===== src/rtl/vector_issue_ctrl_if.sv =====
// Issue-controller bus: instruction handshake, broadcast operands to the lanes,
// lane completion/read streams and the response beat.
interface vector_issue_ctrl_if #(
  parameter int els_p      = 8,
  parameter int vlen_p     = 8,
  parameter int vdw_p      = 8,
  parameter int lanes_p    = 4,
  parameter int op_width_p = 4
);
  localparam int v_addr_width_lp     = (els_p  > 1) ? $clog2(els_p)  : 1;
  localparam int local_addr_width_lp = (vlen_p > 1) ? $clog2(vlen_p) : 1;

  logic                            instr_v_i;
  logic                            instr_ready_o;
  logic [op_width_p-1:0]           instr_op_i;
  logic [v_addr_width_lp-1:0]      instr_vd_i;
  logic [v_addr_width_lp-1:0]      instr_vs1_i;
  logic [v_addr_width_lp-1:0]      instr_vs2_i;
  logic [local_addr_width_lp-1:0]  instr_offset_i;
  logic [vdw_p-1:0]                instr_scalar_i;
  logic [vdw_p-1:0]                instr_wdata_i;

  logic [op_width_p-1:0]           op_o;
  logic                            start_o;
  logic [local_addr_width_lp-1:0]  w_addr_offset_o;
  logic [vdw_p-1:0]                scalar_o;
  logic [vdw_p-1:0]                w_data_o;
  logic [v_addr_width_lp-1:0]      vd_o;
  logic [v_addr_width_lp-1:0]      vs1_o;
  logic [v_addr_width_lp-1:0]      vs2_o;

  logic [lanes_p-1:0]              lane_done_i;
  logic [lanes_p-1:0]              lane_v_i;
  logic [lanes_p*vdw_p-1:0]        lane_r_data_i;

  logic                            resp_v_o;
  logic [vlen_p*vdw_p-1:0]         resp_data_o;
  logic                            resp_yumi_i;

  // master: upstream issuer plus lane array; slave: the controller
  modport master (
    output instr_v_i, instr_op_i, instr_vd_i, instr_vs1_i, instr_vs2_i,
           instr_offset_i, instr_scalar_i, instr_wdata_i,
           lane_done_i, lane_v_i, lane_r_data_i, resp_yumi_i,
    input  instr_ready_o, op_o, start_o, w_addr_offset_o, scalar_o, w_data_o,
           vd_o, vs1_o, vs2_o, resp_v_o, resp_data_o
  );

  modport slave (
    input  instr_v_i, instr_op_i, instr_vd_i, instr_vs1_i, instr_vs2_i,
           instr_offset_i, instr_scalar_i, instr_wdata_i,
           lane_done_i, lane_v_i, lane_r_data_i, resp_yumi_i,
    output instr_ready_o, op_o, start_o, w_addr_offset_o, scalar_o, w_data_o,
           vd_o, vs1_o, vs2_o, resp_v_o, resp_data_o
  );
endinterface


===== src/rtl/vector_issue_ctrl.sv =====
// Single-instruction vector issue controller: broadcast start, gather lane
// done bits, reassemble read data and return one response beat.
module vic_lane_buf #(
  parameter int vdw_p     = 8,
  parameter int beats_lp  = 2,
  parameter int beat_w_lp = 2
) (
  input  logic                           clk_i,
  input  logic                           reset_i,
  input  logic                           clr,
  input  logic                           wr,
  input  logic [beat_w_lp-1:0]           beat,
  input  logic [vdw_p-1:0]               data,
  output logic [beats_lp-1:0][vdw_p-1:0] elems
);
  always_ff @(posedge clk_i or posedge reset_i) begin
    if (reset_i)  elems <= '0;
    else if (clr) elems <= '0;
    else if (wr) begin
      for (int b = 0; b < beats_lp; b++)
        if (beat == beat_w_lp'(b)) elems[b] <= data;
    end
  end
endmodule

module vector_issue_ctrl #(
  parameter int els_p      = 8,
  parameter int vlen_p     = 8,
  parameter int vdw_p      = 8,
  parameter int lanes_p    = 4,
  parameter int op_width_p = 4
) (
  input logic               clk_i,
  input logic               reset_i,
  vector_issue_ctrl_if.slave bus
);
  localparam int v_addr_width_lp     = (els_p  > 1) ? $clog2(els_p)  : 1;
  localparam int local_addr_width_lp = (vlen_p > 1) ? $clog2(vlen_p) : 1;
  localparam int beats_lp            = vlen_p / lanes_p;
  localparam int beat_w_lp           = $clog2(beats_lp + 1);

  localparam logic [1:0] IDLE  = 2'd0;
  localparam logic [1:0] ISSUE = 2'd1;
  localparam logic [1:0] BUSY  = 2'd2;
  localparam logic [1:0] RESP  = 2'd3;

  localparam logic [op_width_p-1:0] READ_OP = op_width_p'(4'b1000);

  typedef struct packed {
    logic [op_width_p-1:0]          op;
    logic [v_addr_width_lp-1:0]     vd;
    logic [v_addr_width_lp-1:0]     vs1;
    logic [v_addr_width_lp-1:0]     vs2;
    logic [local_addr_width_lp-1:0] offset;
    logic [vdw_p-1:0]               scalar;
    logic [vdw_p-1:0]               wdata;
  } operands_t;

  logic [1:0]           state_r, state_n;
  operands_t            ops_r;
  logic [lanes_p-1:0]   mask_r, mask_next;
  logic [beat_w_lp-1:0] beat_r;
  logic                 accept, collect, all_done;

  logic [lanes_p-1:0][beats_lp-1:0][vdw_p-1:0] lane_elems;
  logic [vlen_p*vdw_p-1:0]                     resp_data;
  logic                                        unused_lane_v;

  assign accept    = (state_r == IDLE) && bus.instr_v_i;
  assign mask_next = mask_r | bus.lane_done_i;
  assign all_done  = &mask_next;
  // lanes run in lockstep, so lane 0's valid paces every lane's beat
  assign collect   = (ops_r.op == READ_OP) && ((state_r == ISSUE) || (state_r == BUSY))
                     && bus.lane_v_i[0] && (beat_r < beat_w_lp'(beats_lp));
  assign unused_lane_v = ^bus.lane_v_i[lanes_p-1:1];

  always_comb begin
    state_n = state_r;
    case (state_r)
      IDLE:    if (bus.instr_v_i)   state_n = ISSUE;
      ISSUE:                        state_n = BUSY;
      BUSY:    if (all_done)        state_n = RESP;
      RESP:    if (bus.resp_yumi_i) state_n = IDLE;
      default:                      state_n = IDLE;
    endcase
  end

  always_ff @(posedge clk_i or posedge reset_i) begin
    if (reset_i) begin
      state_r <= IDLE;
      ops_r   <= '0;
      mask_r  <= '0;
      beat_r  <= '0;
    end else begin
      state_r <= state_n;
      if (accept) begin
        ops_r  <= '{op: bus.instr_op_i, vd: bus.instr_vd_i, vs1: bus.instr_vs1_i,
                    vs2: bus.instr_vs2_i, offset: bus.instr_offset_i,
                    scalar: bus.instr_scalar_i, wdata: bus.instr_wdata_i};
        mask_r <= '0;
        beat_r <= '0;
      end else begin
        if (state_r == BUSY) mask_r <= mask_next;
        if (collect)         beat_r <= beat_r + 1'b1;
      end
    end
  end

  for (genvar i = 0; i < lanes_p; i++) begin : g_lane
    vic_lane_buf #(.vdw_p(vdw_p), .beats_lp(beats_lp), .beat_w_lp(beat_w_lp)) u_buf (
      .clk_i   (clk_i),
      .reset_i (reset_i),
      .clr     (accept),
      .wr      (collect),
      .beat    (beat_r),
      .data    (bus.lane_r_data_i[i*vdw_p +: vdw_p]),
      .elems   (lane_elems[i])
    );
  end

  // element i + lanes_p*beat comes from lane i, beat slot 'beat'
  always_comb begin
    resp_data = '0;
    for (int i = 0; i < lanes_p; i++)
      for (int b = 0; b < beats_lp; b++)
        resp_data[(i + lanes_p*b)*vdw_p +: vdw_p] = lane_elems[i][b];
  end

  assign bus.instr_ready_o   = (state_r == IDLE);
  assign bus.start_o         = (state_r == ISSUE);
  assign bus.resp_v_o        = (state_r == RESP);
  assign bus.resp_data_o     = resp_data;
  assign bus.op_o            = ops_r.op;
  assign bus.vd_o            = ops_r.vd;
  assign bus.vs1_o           = ops_r.vs1;
  assign bus.vs2_o           = ops_r.vs2;
  assign bus.w_addr_offset_o = ops_r.offset;
  assign bus.scalar_o        = ops_r.scalar;
  assign bus.w_data_o        = ops_r.wdata;
endmodule


===== src/flat_wrapper.sv =====
// flat-port wrapper written by rule: the top's interface ports become plain ports
module vector_issue_ctrl_flat 
#(
  parameter int els_p      = 8,
  parameter int vlen_p     = 8,
  parameter int vdw_p      = 8,
  parameter int lanes_p    = 4,
  parameter int op_width_p = 4
)
  (clk_i, reset_i, bus_instr_v_i, bus_instr_op_i, bus_instr_vd_i, bus_instr_vs1_i, bus_instr_vs2_i, bus_instr_offset_i, bus_instr_scalar_i, bus_instr_wdata_i, bus_lane_done_i, bus_lane_v_i, bus_lane_r_data_i, bus_resp_yumi_i, bus_instr_ready_o, bus_op_o, bus_start_o, bus_w_addr_offset_o, bus_scalar_o, bus_w_data_o, bus_vd_o, bus_vs1_o, bus_vs2_o, bus_resp_v_o, bus_resp_data_o);
  vector_issue_ctrl_if #(.els_p(els_p), .vlen_p(vlen_p), .vdw_p(vdw_p), .lanes_p(lanes_p), .op_width_p(op_width_p)) bus_i ();
  input logic clk_i;
  input logic reset_i;
  input wire logic [$bits(bus_i.instr_v_i)-1:0] bus_instr_v_i;
  input wire logic [$bits(bus_i.instr_op_i)-1:0] bus_instr_op_i;
  input wire logic [$bits(bus_i.instr_vd_i)-1:0] bus_instr_vd_i;
  input wire logic [$bits(bus_i.instr_vs1_i)-1:0] bus_instr_vs1_i;
  input wire logic [$bits(bus_i.instr_vs2_i)-1:0] bus_instr_vs2_i;
  input wire logic [$bits(bus_i.instr_offset_i)-1:0] bus_instr_offset_i;
  input wire logic [$bits(bus_i.instr_scalar_i)-1:0] bus_instr_scalar_i;
  input wire logic [$bits(bus_i.instr_wdata_i)-1:0] bus_instr_wdata_i;
  input wire logic [$bits(bus_i.lane_done_i)-1:0] bus_lane_done_i;
  input wire logic [$bits(bus_i.lane_v_i)-1:0] bus_lane_v_i;
  input wire logic [$bits(bus_i.lane_r_data_i)-1:0] bus_lane_r_data_i;
  input wire logic [$bits(bus_i.resp_yumi_i)-1:0] bus_resp_yumi_i;
  output wire logic [$bits(bus_i.instr_ready_o)-1:0] bus_instr_ready_o;
  output wire logic [$bits(bus_i.op_o)-1:0] bus_op_o;
  output wire logic [$bits(bus_i.start_o)-1:0] bus_start_o;
  output wire logic [$bits(bus_i.w_addr_offset_o)-1:0] bus_w_addr_offset_o;
  output wire logic [$bits(bus_i.scalar_o)-1:0] bus_scalar_o;
  output wire logic [$bits(bus_i.w_data_o)-1:0] bus_w_data_o;
  output wire logic [$bits(bus_i.vd_o)-1:0] bus_vd_o;
  output wire logic [$bits(bus_i.vs1_o)-1:0] bus_vs1_o;
  output wire logic [$bits(bus_i.vs2_o)-1:0] bus_vs2_o;
  output wire logic [$bits(bus_i.resp_v_o)-1:0] bus_resp_v_o;
  output wire logic [$bits(bus_i.resp_data_o)-1:0] bus_resp_data_o;
  assign bus_i.instr_v_i = bus_instr_v_i;
  assign bus_i.instr_op_i = bus_instr_op_i;
  assign bus_i.instr_vd_i = bus_instr_vd_i;
  assign bus_i.instr_vs1_i = bus_instr_vs1_i;
  assign bus_i.instr_vs2_i = bus_instr_vs2_i;
  assign bus_i.instr_offset_i = bus_instr_offset_i;
  assign bus_i.instr_scalar_i = bus_instr_scalar_i;
  assign bus_i.instr_wdata_i = bus_instr_wdata_i;
  assign bus_i.lane_done_i = bus_lane_done_i;
  assign bus_i.lane_v_i = bus_lane_v_i;
  assign bus_i.lane_r_data_i = bus_lane_r_data_i;
  assign bus_i.resp_yumi_i = bus_resp_yumi_i;
  assign bus_instr_ready_o = bus_i.instr_ready_o;
  assign bus_op_o = bus_i.op_o;
  assign bus_start_o = bus_i.start_o;
  assign bus_w_addr_offset_o = bus_i.w_addr_offset_o;
  assign bus_scalar_o = bus_i.scalar_o;
  assign bus_w_data_o = bus_i.w_data_o;
  assign bus_vd_o = bus_i.vd_o;
  assign bus_vs1_o = bus_i.vs1_o;
  assign bus_vs2_o = bus_i.vs2_o;
  assign bus_resp_v_o = bus_i.resp_v_o;
  assign bus_resp_data_o = bus_i.resp_data_o;
  vector_issue_ctrl #(.els_p(els_p), .vlen_p(vlen_p), .vdw_p(vdw_p), .lanes_p(lanes_p), .op_width_p(op_width_p)) u_core (.clk_i(clk_i), .reset_i(reset_i), .bus(bus_i));
endmodule

===== config.mk =====
export PLATFORM = asap7
export DESIGN_NAME = vector_issue_ctrl_flat
export DESIGN_NICKNAME = d
export VERILOG_FILES = /design/src/rtl/vector_issue_ctrl_if.sv /design/src/rtl/vector_issue_ctrl.sv /design/src/flat_wrapper.sv
export SDC_FILE = /design/constraint.sdc
export NUM_CORES = 1
export LEC_CHECK = 0
export BUFFER_PORTS_ARGS = -buffer_cell BUFx2_ASAP7_75t_R
export CAP_MARGIN = 20
export CORE_UTILIZATION = 50
export CORNER = BC
export CTS_CLUSTER_SIZE = 16
export DETAILED_ROUTE_END_ITERATION = 12
export HOLD_SLACK_MARGIN = 10.0
export PLACE_DENSITY = 0.78
export SLEW_MARGIN = 20
export SYNTH_ARGS = -nofsm -noshare
export SYNTH_HDL_FRONTEND = slang
export SYNTH_SLANG_ARGS = --single-unit
export TNS_END_PERCENT = 10

===== constraint.sdc =====
# times in ps, capacitances in fF
create_clock -name clk_i -period 410 [get_ports clk_i]
set_clock_uncertainty 5 [all_clocks]
set_input_delay 61.5 -clock clk_i [delete_from_list [all_inputs] [get_ports clk_i]]
set_output_delay 61.5 -clock clk_i [all_outputs]
set_load 0.5 [all_outputs]

### Yosys cells after proc, flatten, opt, wreduce, memory -nomap -nowiden

Index checks and enable logic that the tools add are counted.

| storage, ports and cells | value |
|---|---|
| register bits | 104 |

| cells by class | value |
|---|---|
| add/subtract/negate cells | 1 |
| order comparisons | 1 |
| equal/unequal tests | 8 |
| muxes and demuxes | 24 |
| bitwise gates (word level) | 1 |
| reduce and logical (&&, ||, !) cells | 15 |

Operators by type and width:

| kind | number |
|---|---|
| $mux W16 | 8 |
| $mux W8 | 8 |
| $mux W2 | 5 |
| $mux W4 | 2 |
| $pmux W2 S4 | 1 |
| $reduce_bool A2 Y1 | 4 |
| $eq A2 B1 Y1 const B | 2 |
| $eq A2 B2 Y1 const B | 2 |
| $eq A4 B4 Y1 const B | 1 |
| $logic_and A1 B1 Y1 | 4 |
| $logic_not A2 Y1 | 2 |
| $ne A2 B2 Y1 const B | 2 |
| $or A4 B4 Y4 | 1 |
| $reduce_and A2 Y1 | 2 |
| $reduce_and A4 Y1 | 1 |
| $reduce_and A3 Y1 | 1 |
| $add A2 B1 Y2 const B | 1 |
| $lt A2 B2 Y1 const B | 1 |
| $ne A2 B1 Y1 const B | 1 |
| $logic_or A1 B1 Y1 | 1 |

### Depth between registers and ports, before layout

Gate-level depths: netlist of the first run.

| depth | value |
|---|---|
| depth in word-level cells | 7 |
| depth in mapped cells | 7 |
| depth with buffers taken out | 4 |

### Hierarchy

A second synthesis of the first run with hierarchy kept.

| unflattened totals | value |
|---|---|
| cells, all modules | 586 |
| area, all modules | 79.986 sq um |

By module, submodules not included:

| module | times used | cells each | area each (sq um) |
|---|---|---|---|
| vic_lane_buf at u_core.g_lane[1].u_buf ... | 3 | 101 | 13.297 |
| vector_issue_ctrl | 1 | 181 | 26.769 |
| vic_lane_buf at u_core.g_lane[0].u_buf | 1 | 102 | 13.326 |

### Least setup slack after synthesis of the first run

OpenSTA, ideal clock, no wires.

| timing path | value |
|---|---|
| path kind | input-to-reg |
| start | in bus_lane_v_i[0] |
| end | reg u_core.g_lane[0].u_buf.elems[15] (netlist bit) |
| data arrival time | 170.8 ps |
| required time | 390.4 ps |
| slack | 219.6 ps |
| cell stages on the path | 6 |
| path buffers | 2 |
| path through | AND2x2 > AND5x2 > BUFx12f > BUFx6f > AND3x1 > AO21x2 |

| on the way | value |
|---|---|
| cells in the longest elaborated chain, start to end | 4 |

Ends and longest elaborated chain:

| item | line | RTL |
|---|---|---|
| from (decl) | flat_wrapper.sv:23 | `input wire logic [$bits(bus_i.lane_v_i)-1:0] bus_lane_v_i;` |
| $logic_and A1 B1 Y1 (2 in series) | vector_issue_ctrl.sv:74 | `&& bus.lane_v_i[0] && (beat_r < beat_w_lp'(beats_lp));` |
| $reduce_bool A2 Y1 (no line) | -- |  |
| $reduce_and A2 Y1 (no line) | -- |  |
| to (signal, indexed assignment) | vector_issue_ctrl.sv:21 | `if (beat == beat_w_lp'(b)) elems[b] <= data;` |
| to (decl) | vector_issue_ctrl.sv:14 | `output logic [beats_lp-1:0][vdw_p-1:0] elems` |

No other way between the ends.
A chain may end at the register's enable or synchronous reset.

### Worst setup path in the final report of the first run

| timing path | value |
|---|---|
| start | reg u_core.state_r[0] |
| end | reg u_core.g_lane[3].u_buf.elems[14] (netlist bit) |

| on the way | value |
|---|---|
| cells in the longest elaborated chain, start to end | 7 |

Ends and longest elaborated chain:

| item | line | RTL |
|---|---|---|
| from (decl) | vector_issue_ctrl.sv:59 | `logic [1:0] state_r, state_n;` |
| from (signal assigned) | vector_issue_ctrl.sv:95 | `state_r <= state_n;` |
| $eq A2 B1 Y1 or $eq A2 B2 Y1 (tied branches) | vector_issue_ctrl.sv:73 | `assign collect = (ops_r.op == READ_OP) && ((state_r == ISSUE) \|\| (state_r == BUSY))` |
| $logic_or A1 B1 Y1 | vector_issue_ctrl.sv:73 |  |
| $logic_and A1 B1 Y1 | vector_issue_ctrl.sv:73 |  |
| $logic_and A1 B1 Y1 (2 in series) | vector_issue_ctrl.sv:74 |  |
| $reduce_bool A2 Y1 (no line) | -- |  |
| $reduce_and A2 Y1 (no line) | -- |  |
| to (signal, indexed assignment) | vector_issue_ctrl.sv:21 |  |
| to (decl) | vector_issue_ctrl.sv:14 |  |

Several ways; a longest one is shown, not always the timed one.

==> results_dict.tcl, run 1 <==
set metrics [dict create \
    run_status "finished clean" \
    postCtsHoldBufs 0 \
    peakVddDrop_uv 3700 \
    gp_congestion 0.564 \
    drc 0 \
    grt_usage_pct 9.87 \
    netlist_area_um2 74.1 \
    clk_path_buf_depth 2 \
    p_per_area_nw_per_um2 17200 \
    cts.htree.levels 3 \
    ys_seq_area_share_pct 53.2 \
    yosysUniqueCellTypes 25 \
    fmax_ghz 3.60 \
    path_delay_family "simple AND/OR/NAND/NOR gates" \
    rows 44 \
    grt_pass1_wl_um 2520 \
    layout_setup_ws_ps 132 \
    clk_pin_slew_ps 20 \
    synth-seq-cells 104 \
    place_area_um2 91.0 \
    ys_async_sr_fraction_pct 100 \
    rsz0062_at_grt "false" \
    netlist_instances 527 \
    avgViaCountPerCell 6.19 \
    p_sw_uw 524 \
    postRouteAntennaNets 0 \
    initial_utilization_pct 51.6 \
    cp.required_ps 440 \
    end_kind "flip-flop" \
    max_stage_delay_ps 71 \
    tns_ps 0 \
    p_clk_share_pct 13.0 \
    combPwrFrac_pct 45.5 \
    cts_setup_buffers 0 \
    die_area_um2 201 \
    grt_pass1_vias 5281 \
    cp_slowest_cell "AND5x2" \
    maxSlewViolCount 0 \
    die_h_um 14.2 \
    area_growth_syn_to_layout_pct 25.0 \
    cts_resized 0 \
    overflow 0 \
    min_period_ps 278 \
    insertion_delay_ps 49 \
    crit_fanout 36 \
    port_buffers 171 \
    final_common_cell "BUFx2" \
    leakagePower_nw 45.2 \
    drtIter0Drc 159 \
    worst_pin_slew_ps 204 \
    final-setup-viol-count 0 \
    maxCapViolCount 0 \
    syn_avg_cell_area_um2 0.141 \
    crit_arrival_ps 308 \
    clockRootBuffer "BUFx4" \
    cts_tree "done" \
    drive_above_1_share_pct 39.8 \
    period_share_pct 67.8 \
    ys.flop_type "DFFASRHQNx1" \
    dr.pass1.iters 3 \
    worst-path-buf-inv 1 \
    swShare_pct 32.9 \
    cts_sinks 104 \
    hold_class "input pin to flip-flop" \
    num_vias 5409 \
    p_int_mw 1.07 \
    max_slew_margin_pct 36.2 \
    hold_violations 0 \
    wire_per_inst_um 1.81 \
    hpwlAfterDp_um 1130 \
    yosys_warnings 1 \
    mostFrequentLayoutCells "BUFx2, DFFASRHQNx1, TIEHIx1, INVx1, NOR2x1" \
    antenna_cells 0 \
    path_class "flip-flop to flip-flop" \
    p_seq_share_pct 41.5 \
    fp.dieW_um 14.2 \
    pre_cts_ws_ps 143 \
    cts_buffers 9 \
    n_fill_cell 781 \
    final_nets 859 \
    core-area_um2 144 \
    ioPinCount 175 \
    fin_area_um2 92.6 \
    start_kind "flip-flop" \
    path_cells "XOR2x1, AND5x2, BUFx3, AND4x1, AO21x1" \
    wl_um 1580 \
    grt_max_degree 57 \
]
-- routing by layer --
| layer | part of all wire (%) | GRT usage, % | routed length (um) | vias to the layer above |
|---|---|---|---|---|
| M7 | 0 | 0 | 0 | - |
| M3 | 45 | 18.5 | 712 | 412 |
| M4 | 15 | 5.12 | 237 | 79 |
| M5 | 4.3 | 3.38 | 68 | 0 |
| M2 | 36 | 21.8 | 564 | 2874 |
| M6 | 0 | 0 | 0 | 0 |
| M1 | - | - | - | 2044 |
-- sequential cells by signal, indices dropped and copies added (netlist names) --
signal	count
u_core.bus.vd_o	3
u_core.bus.vs1_o	3
u_core.bus.op_o	4
u_core.mask_r	4
u_core.beat_r	2
u_core.state_r	2
u_core.bus.w_addr_offset_o	3
u_core.g_lane.u_buf.elems	64
u_core.bus.w_data_o	8
u_core.bus.vs2_o	3
u_core.bus.scalar_o	8
-- logic make-up after synthesis --
logic type / Yosys count / share of synthesized area [%]
buf+inv: 141 / 10.9
flops: 104 / 53.2
xor+xnor: 1 / 0.236
compound gates: 105 / 14.3
simple gates: 175 / 21.3
other cells: 1 / 0.0590
-- stage by stage --
step	utilization [%]	total power [mW]	hold WS (ps)	instances
2_1_floorplan	-	1.18	32.3	630
3_3_place_gp	63.3	1.39	33.8	860
3_5_place_dp	63.3	1.40	33.8	860
4_1_cts	64.4	1.60	12.0	874
5_1_grt	64.4	1.65	11.4	874
6_report	64.4	1.59	14.2	874
-- path summary, 6_finish.rpt --
kind	start	end	slack [ps]	depth (start not counted)
max	u_core.state_r[0]	u_core.g_lane[3].u_buf.elems[14]	132	5
min	bus_resp_yumi_i	u_core.state_r[1]	14	2
max reg2reg	u_core.state_r[0]	u_core.g_lane[3].u_buf.elems[14]	132	5
min reg2reg	u_core.beat_r[1]	u_core.beat_r[1]	34	1
max in group asynchronous	reset_i	u_core.g_lane[1].u_buf.elems[0]	249	3
min in group asynchronous	reset_i	u_core.bus.scalar_o[4]	26	2
-- Yosys cell counts, types with 3 or more instances --
master / instances / area share, %
OR2x2: 32 / 3.8
BUFx6f: 8 / 1.6
AO21x1: 21 / 2.5
BUFx3: 5 / 0.59
INVx1: 104 / 6.1
AND3x1: 53 / 6.3
NAND2x1: 3 / 0.35
OA21x2: 35 / 4.8
AO21x2: 44 / 6.1
BUFx2: 23 / 2.3
NOR2x1: 66 / 7.8
AND4x1: 15 / 2.1
AND2x2: 3 / 0.35
DFFASRHQNx1: 104 / 53
-- final cells by class --
type	count	area [um2]	area share [%]
clock buffers	14	1.59	1.72
repair buffers	179	13.3	14.4
multi-input cells	281	26.6	28.7
inverters	104	4.56	4.93
flip-flops and latches	104	39.4	42.6
tie cells	104	4.55	4.91
well taps	88	2.57	2.77
-- power groups by stage --
stage / combinational (mW) / sequential, mW / clock (mW)
5_1_grt: 0.764 / 0.671 / 0.218
2_1_floorplan: 0.529 / 0.653 / 0
3_3_place_gp: 0.720 / 0.669 / 0
3_5_place_dp: 0.726 / 0.673 / 0
4_1_cts: 0.730 / 0.662 / 0.209
6_report: 0.725 / 0.661 / 0.207
Power figures use the tool's default switching activity.
==> run 2: changes to the inputs <==
- clock period: 410 -> 260 ps (I/O delays scaled with it)
==> results_dict.tcl, run 2 (synthesized netlist as in run 1, its figures left out) <==
set metrics [dict create \
    overflow 0 \
    grt_max_degree 105 \
    die_h_um 14.2 \
    wl_m4_um 272 \
    routedLengthm2_um 554 \
    postCtsHoldBufs 101 \
    final_common_cell "BUFx2" \
    cts_resized 0 \
    initial_utilization_pct 51.6 \
    grt_pass1_wl_um 2770 \
    final_nets 966 \
    rows 44 \
    min_period_ps 222 \
    period_share_pct 85.2 \
    largest-register "u_core.g_lane.u_buf.elems" \
    dr.pass1.iters 4 \
    worst_pin_slew_ps 233 \
    ioPinCount 175 \
    maxCapViolCount 0 \
    peakVddDrop_uv 5680 \
    insertion_delay_ps 50 \
    avgViaCountPerCell 6.14 \
    crit_fanout 36 \
    cts_setup_buffers 0 \
    wire_per_inst_um 1.78 \
    cts.htree.levels 3 \
    fmax_ghz 4.51 \
    leakagePower_nw 50.6 \
    cts_tree "done" \
    hpwlAfterDp_um 1110 \
    gp_congestion 0.559 \
    drc 0 \
    rsz0062_at_grt "false" \
    grt_pass1_vias 5782 \
    final-setup-viol-count 0 \
    port_buffers 171 \
    cts_buffers 9 \
    hold_violations 0 \
    antenna_cells 0 \
    num_vias 6033 \
    pre_cts_ws_ps 48.7 \
    cts_sinks 104 \
    place_area_um2 91.4 \
    cp.required_ps 291 \
    clk_path_buf_depth 2 \
    drive_above_1_share_pct 47.2 \
    hold_class "input pin to async pin" \
    worst_hold_slack_ps 11.5 \
    path_class "flip-flop to flip-flop" \
    mostFrequentLayoutCells "BUFx2, DFFASRHQNx1, TIEHIx1, INVx1, NOR2x1" \
    grt_usage_pct 10.8 \
    fin_area_um2 101 \
    area_growth_syn_to_layout_pct 36.1 \
    tns_ps 0 \
    fp.dieW_um 14.2 \
    clk_pin_slew_ps 23 \
    end_kind "flip-flop" \
    drtIter0Drc 134 \
    postRouteAntennaNets 0 \
    route.m3.wl_um 838 \
    core-area_um2 144 \
    n_fill_cell 683 \
    largest_reg_flops 64 \
    die_area_um2 201 \
    start_kind "flip-flop" \
    p_per_area_nw_per_um2 25900 \
    maxSlewViolCount 0 \
    crit_arrival_ps 252 \
    layout_setup_ws_ps 38.5 \
    clockRootBuffer "BUFx4" \
    wl_um 1750 \
    max_slew_margin_pct 27.3 \
    run_status "finished clean" \
]
-- run 2: critical path, cell delays in order (launching register included) --
cell	delay, ps
DFFASRHQNx1	58
XOR2x1	21
AND5x2	37
BUFx3	38
AND4x1	26
AO21x1	12
-- run 2: worst paths after layout --
path                                    start  cells past startpoint  slack (ps)                              end
max reg2reg                 u_core.state_r[1]                      5          38  u_core.g_lane[2].u_buf.elems[8]
max                         u_core.state_r[1]                      5          38  u_core.g_lane[2].u_buf.elems[8]
min in group clk_i         bus_lane_done_i[3]                      3          17                 u_core.mask_r[3]
min reg2reg                  u_core.beat_r[1]                      1          35                 u_core.beat_r[1]
max in group asynchronous             reset_i                      4         159                 u_core.mask_r[3]
min                                   reset_i                      4          12           u_core.bus.scalar_o[2]
-- run 2: power by group --
| group | total, mW | internal [mW] | switching, mW | leakage, nW |
|---|---|---|---|---|
| combinational | 1.21 | 0.690 | 0.517 | 37.6 |
| sequential | 1.03 | 0.884 | 0.148 | 11.4 |
| clock | 0.372 | 0.181 | 0.191 | 1.58 |
| total | 2.61 | 1.75 | 0.856 | 50.6 |
-- run 2: layout make-up --
cell class | count | area, um2 | area share [%]
multi-input cells | 281 | 26.6 | 26.3
clock inverters | 1 | 0.0729 | 0.0723
inverters | 104 | 4.56 | 4.52
repair buffers | 286 | 21.3 | 21.1
flip-flops and latches | 104 | 39.4 | 39.1
well taps | 88 | 2.57 | 2.54
tie cells | 104 | 4.55 | 4.51
clock buffers | 15 | 1.88 | 1.86
-- run 2: stage by stage --
step | utilization (%) | instances | power [mW]
detailed placement | 63.6 | 864 | 2.21
CTS | 70.1 | 981 | 2.61
floorplan | - | 630 | 1.86
global route | 70.2 | 983 | 2.70
global placement | 63.6 | 864 | 2.20
finish | 70.2 | 983 | 2.61
-- run 2: layer usage --
layer	up-vias	share of wire (%)	global-route usage, %
M1	2261	-	-
M2	3154	32	23.0
M3	529	48	21.4
M4	87	16	5.26
M5	2	4.5	3.74
M6	0	0.11	0
M7	-	0	0
==> run 3: changes to the inputs <==
- ABC_AREA: not set -> 1
==> results_dict.tcl, run 3 <==
set metrics [dict create \
    grt_pass1_wl_um 2780 \
    grt_max_degree 46 \
    dr.pass1.iters 3 \
    period_share_pct 87.2 \
    num_vias 5930 \
    netlist_instances 529 \
    end_kind "flip-flop" \
    cts_buffers 9 \
    maxSlewViolCount 0 \
    hold_class "input pin to flip-flop" \
    cts.htree.levels 3 \
    area_growth_syn_to_layout_pct 40.1 \
    ys_async_sr_fraction_pct 100 \
    wl_um 1730 \
    synth-seq-cells 104 \
    die_h_um 14.2 \
    gp_congestion 0.559 \
    ioPinCount 175 \
    p_per_area_nw_per_um2 28300 \
    clockRootBuffer "BUFx4" \
    rsz0062_at_grt "false" \
    drc 0 \
    clk_pin_slew_ps 20 \
    rows 44 \
    drive_above_1_share_pct 39.9 \
    largest_reg_flops 64 \
    antenna_cells 0 \
    peakVddDrop_uv 7860 \
    syn_avg_cell_area_um2 0.141 \
    n_fill_cell 658 \
    final_common_cell "BUFx2" \
    crit_fanout 13 \
    clk_path_buf_depth 2 \
    run_status "finished clean" \
    synth_area_leaders "DFFASRHQNx1, NAND2x1, OAI21x1" \
    cts_tree "done" \
    drtIter0Drc 109 \
    synth_area_leader_cell "DFFASRHQNx1" \
    yosysTopAreaCellShare_pct 52.9 \
    grt_usage_pct 10.8 \
    final_nets 1005 \
    cts_sinks 104 \
    core-area_um2 144 \
    start_kind "flip-flop" \
    maxCapViolCount 0 \
    mostFrequentLayoutCells "BUFx2, INVx1, DFFASRHQNx1, TIEHIx1, NAND2x1" \
    tns_ps 0 \
    path_class "flip-flop to flip-flop" \
    ys.flop_type "DFFASRHQNx1" \
    fmax_ghz 4.41 \
    avgViaCountPerCell 5.80 \
    largest-register "u_core.g_lane.u_buf.elems" \
    yosysMostFrequentCell "INVx1" \
    wl_m4_um 199 \
    ff2ff_setup_slack_ps 33 \
    routedLengthm2_um 575 \
    postRouteAntennaNets 0 \
    worst_hold_slack_ps 14.8 \
    max_slew_margin_pct 64.3 \
    overflow 0 \
    worst_pin_slew_ps 114 \
    hpwlAfterDp_um 1160 \
    die_area_um2 202 \
    hold_violations 0 \
    leakagePower_nw 50.0 \
    yosys_warnings 1 \
    initial_utilization_pct 51.7 \
    wire_per_inst_um 1.69 \
    min_period_ps 227 \
    final-setup-viol-count 0 \
    yosysUniqueCellTypes 25 \
    synthTopCellsByCount "INVx1, DFFASRHQNx1, NAND2x1" \
    route.m3.wl_um 870 \
    insertion_delay_ps 48 \
    fp.dieW_um 14.2 \
    cts_resized 0 \
    port_buffers 171 \
    netlist_area_um2 74.6 \
    cts_setup_buffers 0 \
    ys_seq_area_share_pct 52.9 \
    crit_arrival_ps 265 \
    cp.required_ps 298 \
    grt_pass1_vias 5886 \
]
run 3: cell count changes in the layout (fill, tap and decap cells not counted), sizes merged, moves of 30 or more:
| cell | delta |
|---|---|
| AND3 | -51 |
| AND2 | +30 |
| OR2 | -30 |
| OA21 | -35 |
| OAI21 | +63 |
| NAND2 | +95 |
run 3: logic make-up (layout without fill, tap and decap cells):
kind of cell / Yosys count / count (layout) / synth area share, %
AO/OA/AOI/OAI: 110 / 110 / 15.8
AND/OR/NAND/NOR: 177 / 177 / 21.2
flip-flops: 104 / 104 / 52.9
other: 1 / 104 / 0.0587
buffers and inverters: 136 / 438 / 9.87
XOR/XNOR: 1 / 1 / 0.215
run 3: timing repair:
item / 4_1_cts / 5_1_grt
endpoints found under the setup margin: 0 / 0
endpoints found under the hold margin: 128 / 0
hold buffers: 130 / 0
run 3: layer usage:
metal  GRT usage (%)  part of all wire [%]  up-vias
M4              4.31                    12       99
M1                 -                     -     2272
M5              3.60                   4.7        0
M6                 0                     0        0
M3              22.7                    50      403
M2              22.4                    33     3156
M7                 0                     0        -
run 3: metrics by stage:
stage	util, %	instances	power, mW	setup WS (ps)	instance area, um2
after floorplan	-	632	2.13	24.7	79.1
after global placement	64.4	876	2.53	42.8	93.0
after detailed placement	64.4	876	2.55	40.1	93.0
after CTS	72.4	1022	2.95	37.2	104
after global routing	72.4	1022	3.06	27.1	104
final	72.4	1022	2.95	33.2	104
run 3: report_power, final:
| group | total (mW) | internal (mW) | switching, mW |
|---|---|---|---|
| Sequential | 1.18 | 0.982 | 0.199 |
| Combinational | 1.40 | 0.674 | 0.726 |
| Clock | 0.370 | 0.181 | 0.189 |
run 3: path summary, 6_finish.rpt:
check                                                   to  cells past startpoint                             from
hold reg to reg            u_core.g_lane[0].u_buf.elems[7]                      1  u_core.g_lane[0].u_buf.elems[7]
setup reg to reg           u_core.g_lane[1].u_buf.elems[7]                      6                u_core.state_r[0]
setup / recovery           u_core.g_lane[1].u_buf.elems[7]                      6                u_core.state_r[0]
hold / removal                            u_core.mask_r[0]                      4               bus_lane_done_i[0]
max in group asynchronous           u_core.bus.w_data_o[0]                      4                          reset_i
min in group asynchronous  u_core.g_lane[3].u_buf.elems[5]                      3                          reset_i
run 3: worst max-delay path, stage by stage, from the launching register on:
cell	delay, ps
DFFASRHQNx1	65
XOR2x2	33
NAND3x1	24
NOR2x2	33
BUFx6f	28
NAND2x1	14
OAI21x1	9
run 3: cell type report:
| cell class | instances | area [um2] | share of cell area (%) |
|---|---|---|---|
| flip-flops and latches | 104 | 39.4 | 37.7 |
| multi-input cells | 288 | 27.8 | 26.6 |
| repair buffers | 314 | 23.4 | 22.4 |
| inverters | 108 | 4.77 | 4.56 |
| tie cells | 104 | 4.55 | 4.36 |
| well taps | 88 | 2.57 | 2.46 |
| clock buffers | 15 | 1.88 | 1.80 |
| clock inverters | 1 | 0.0729 | 0.0698 |
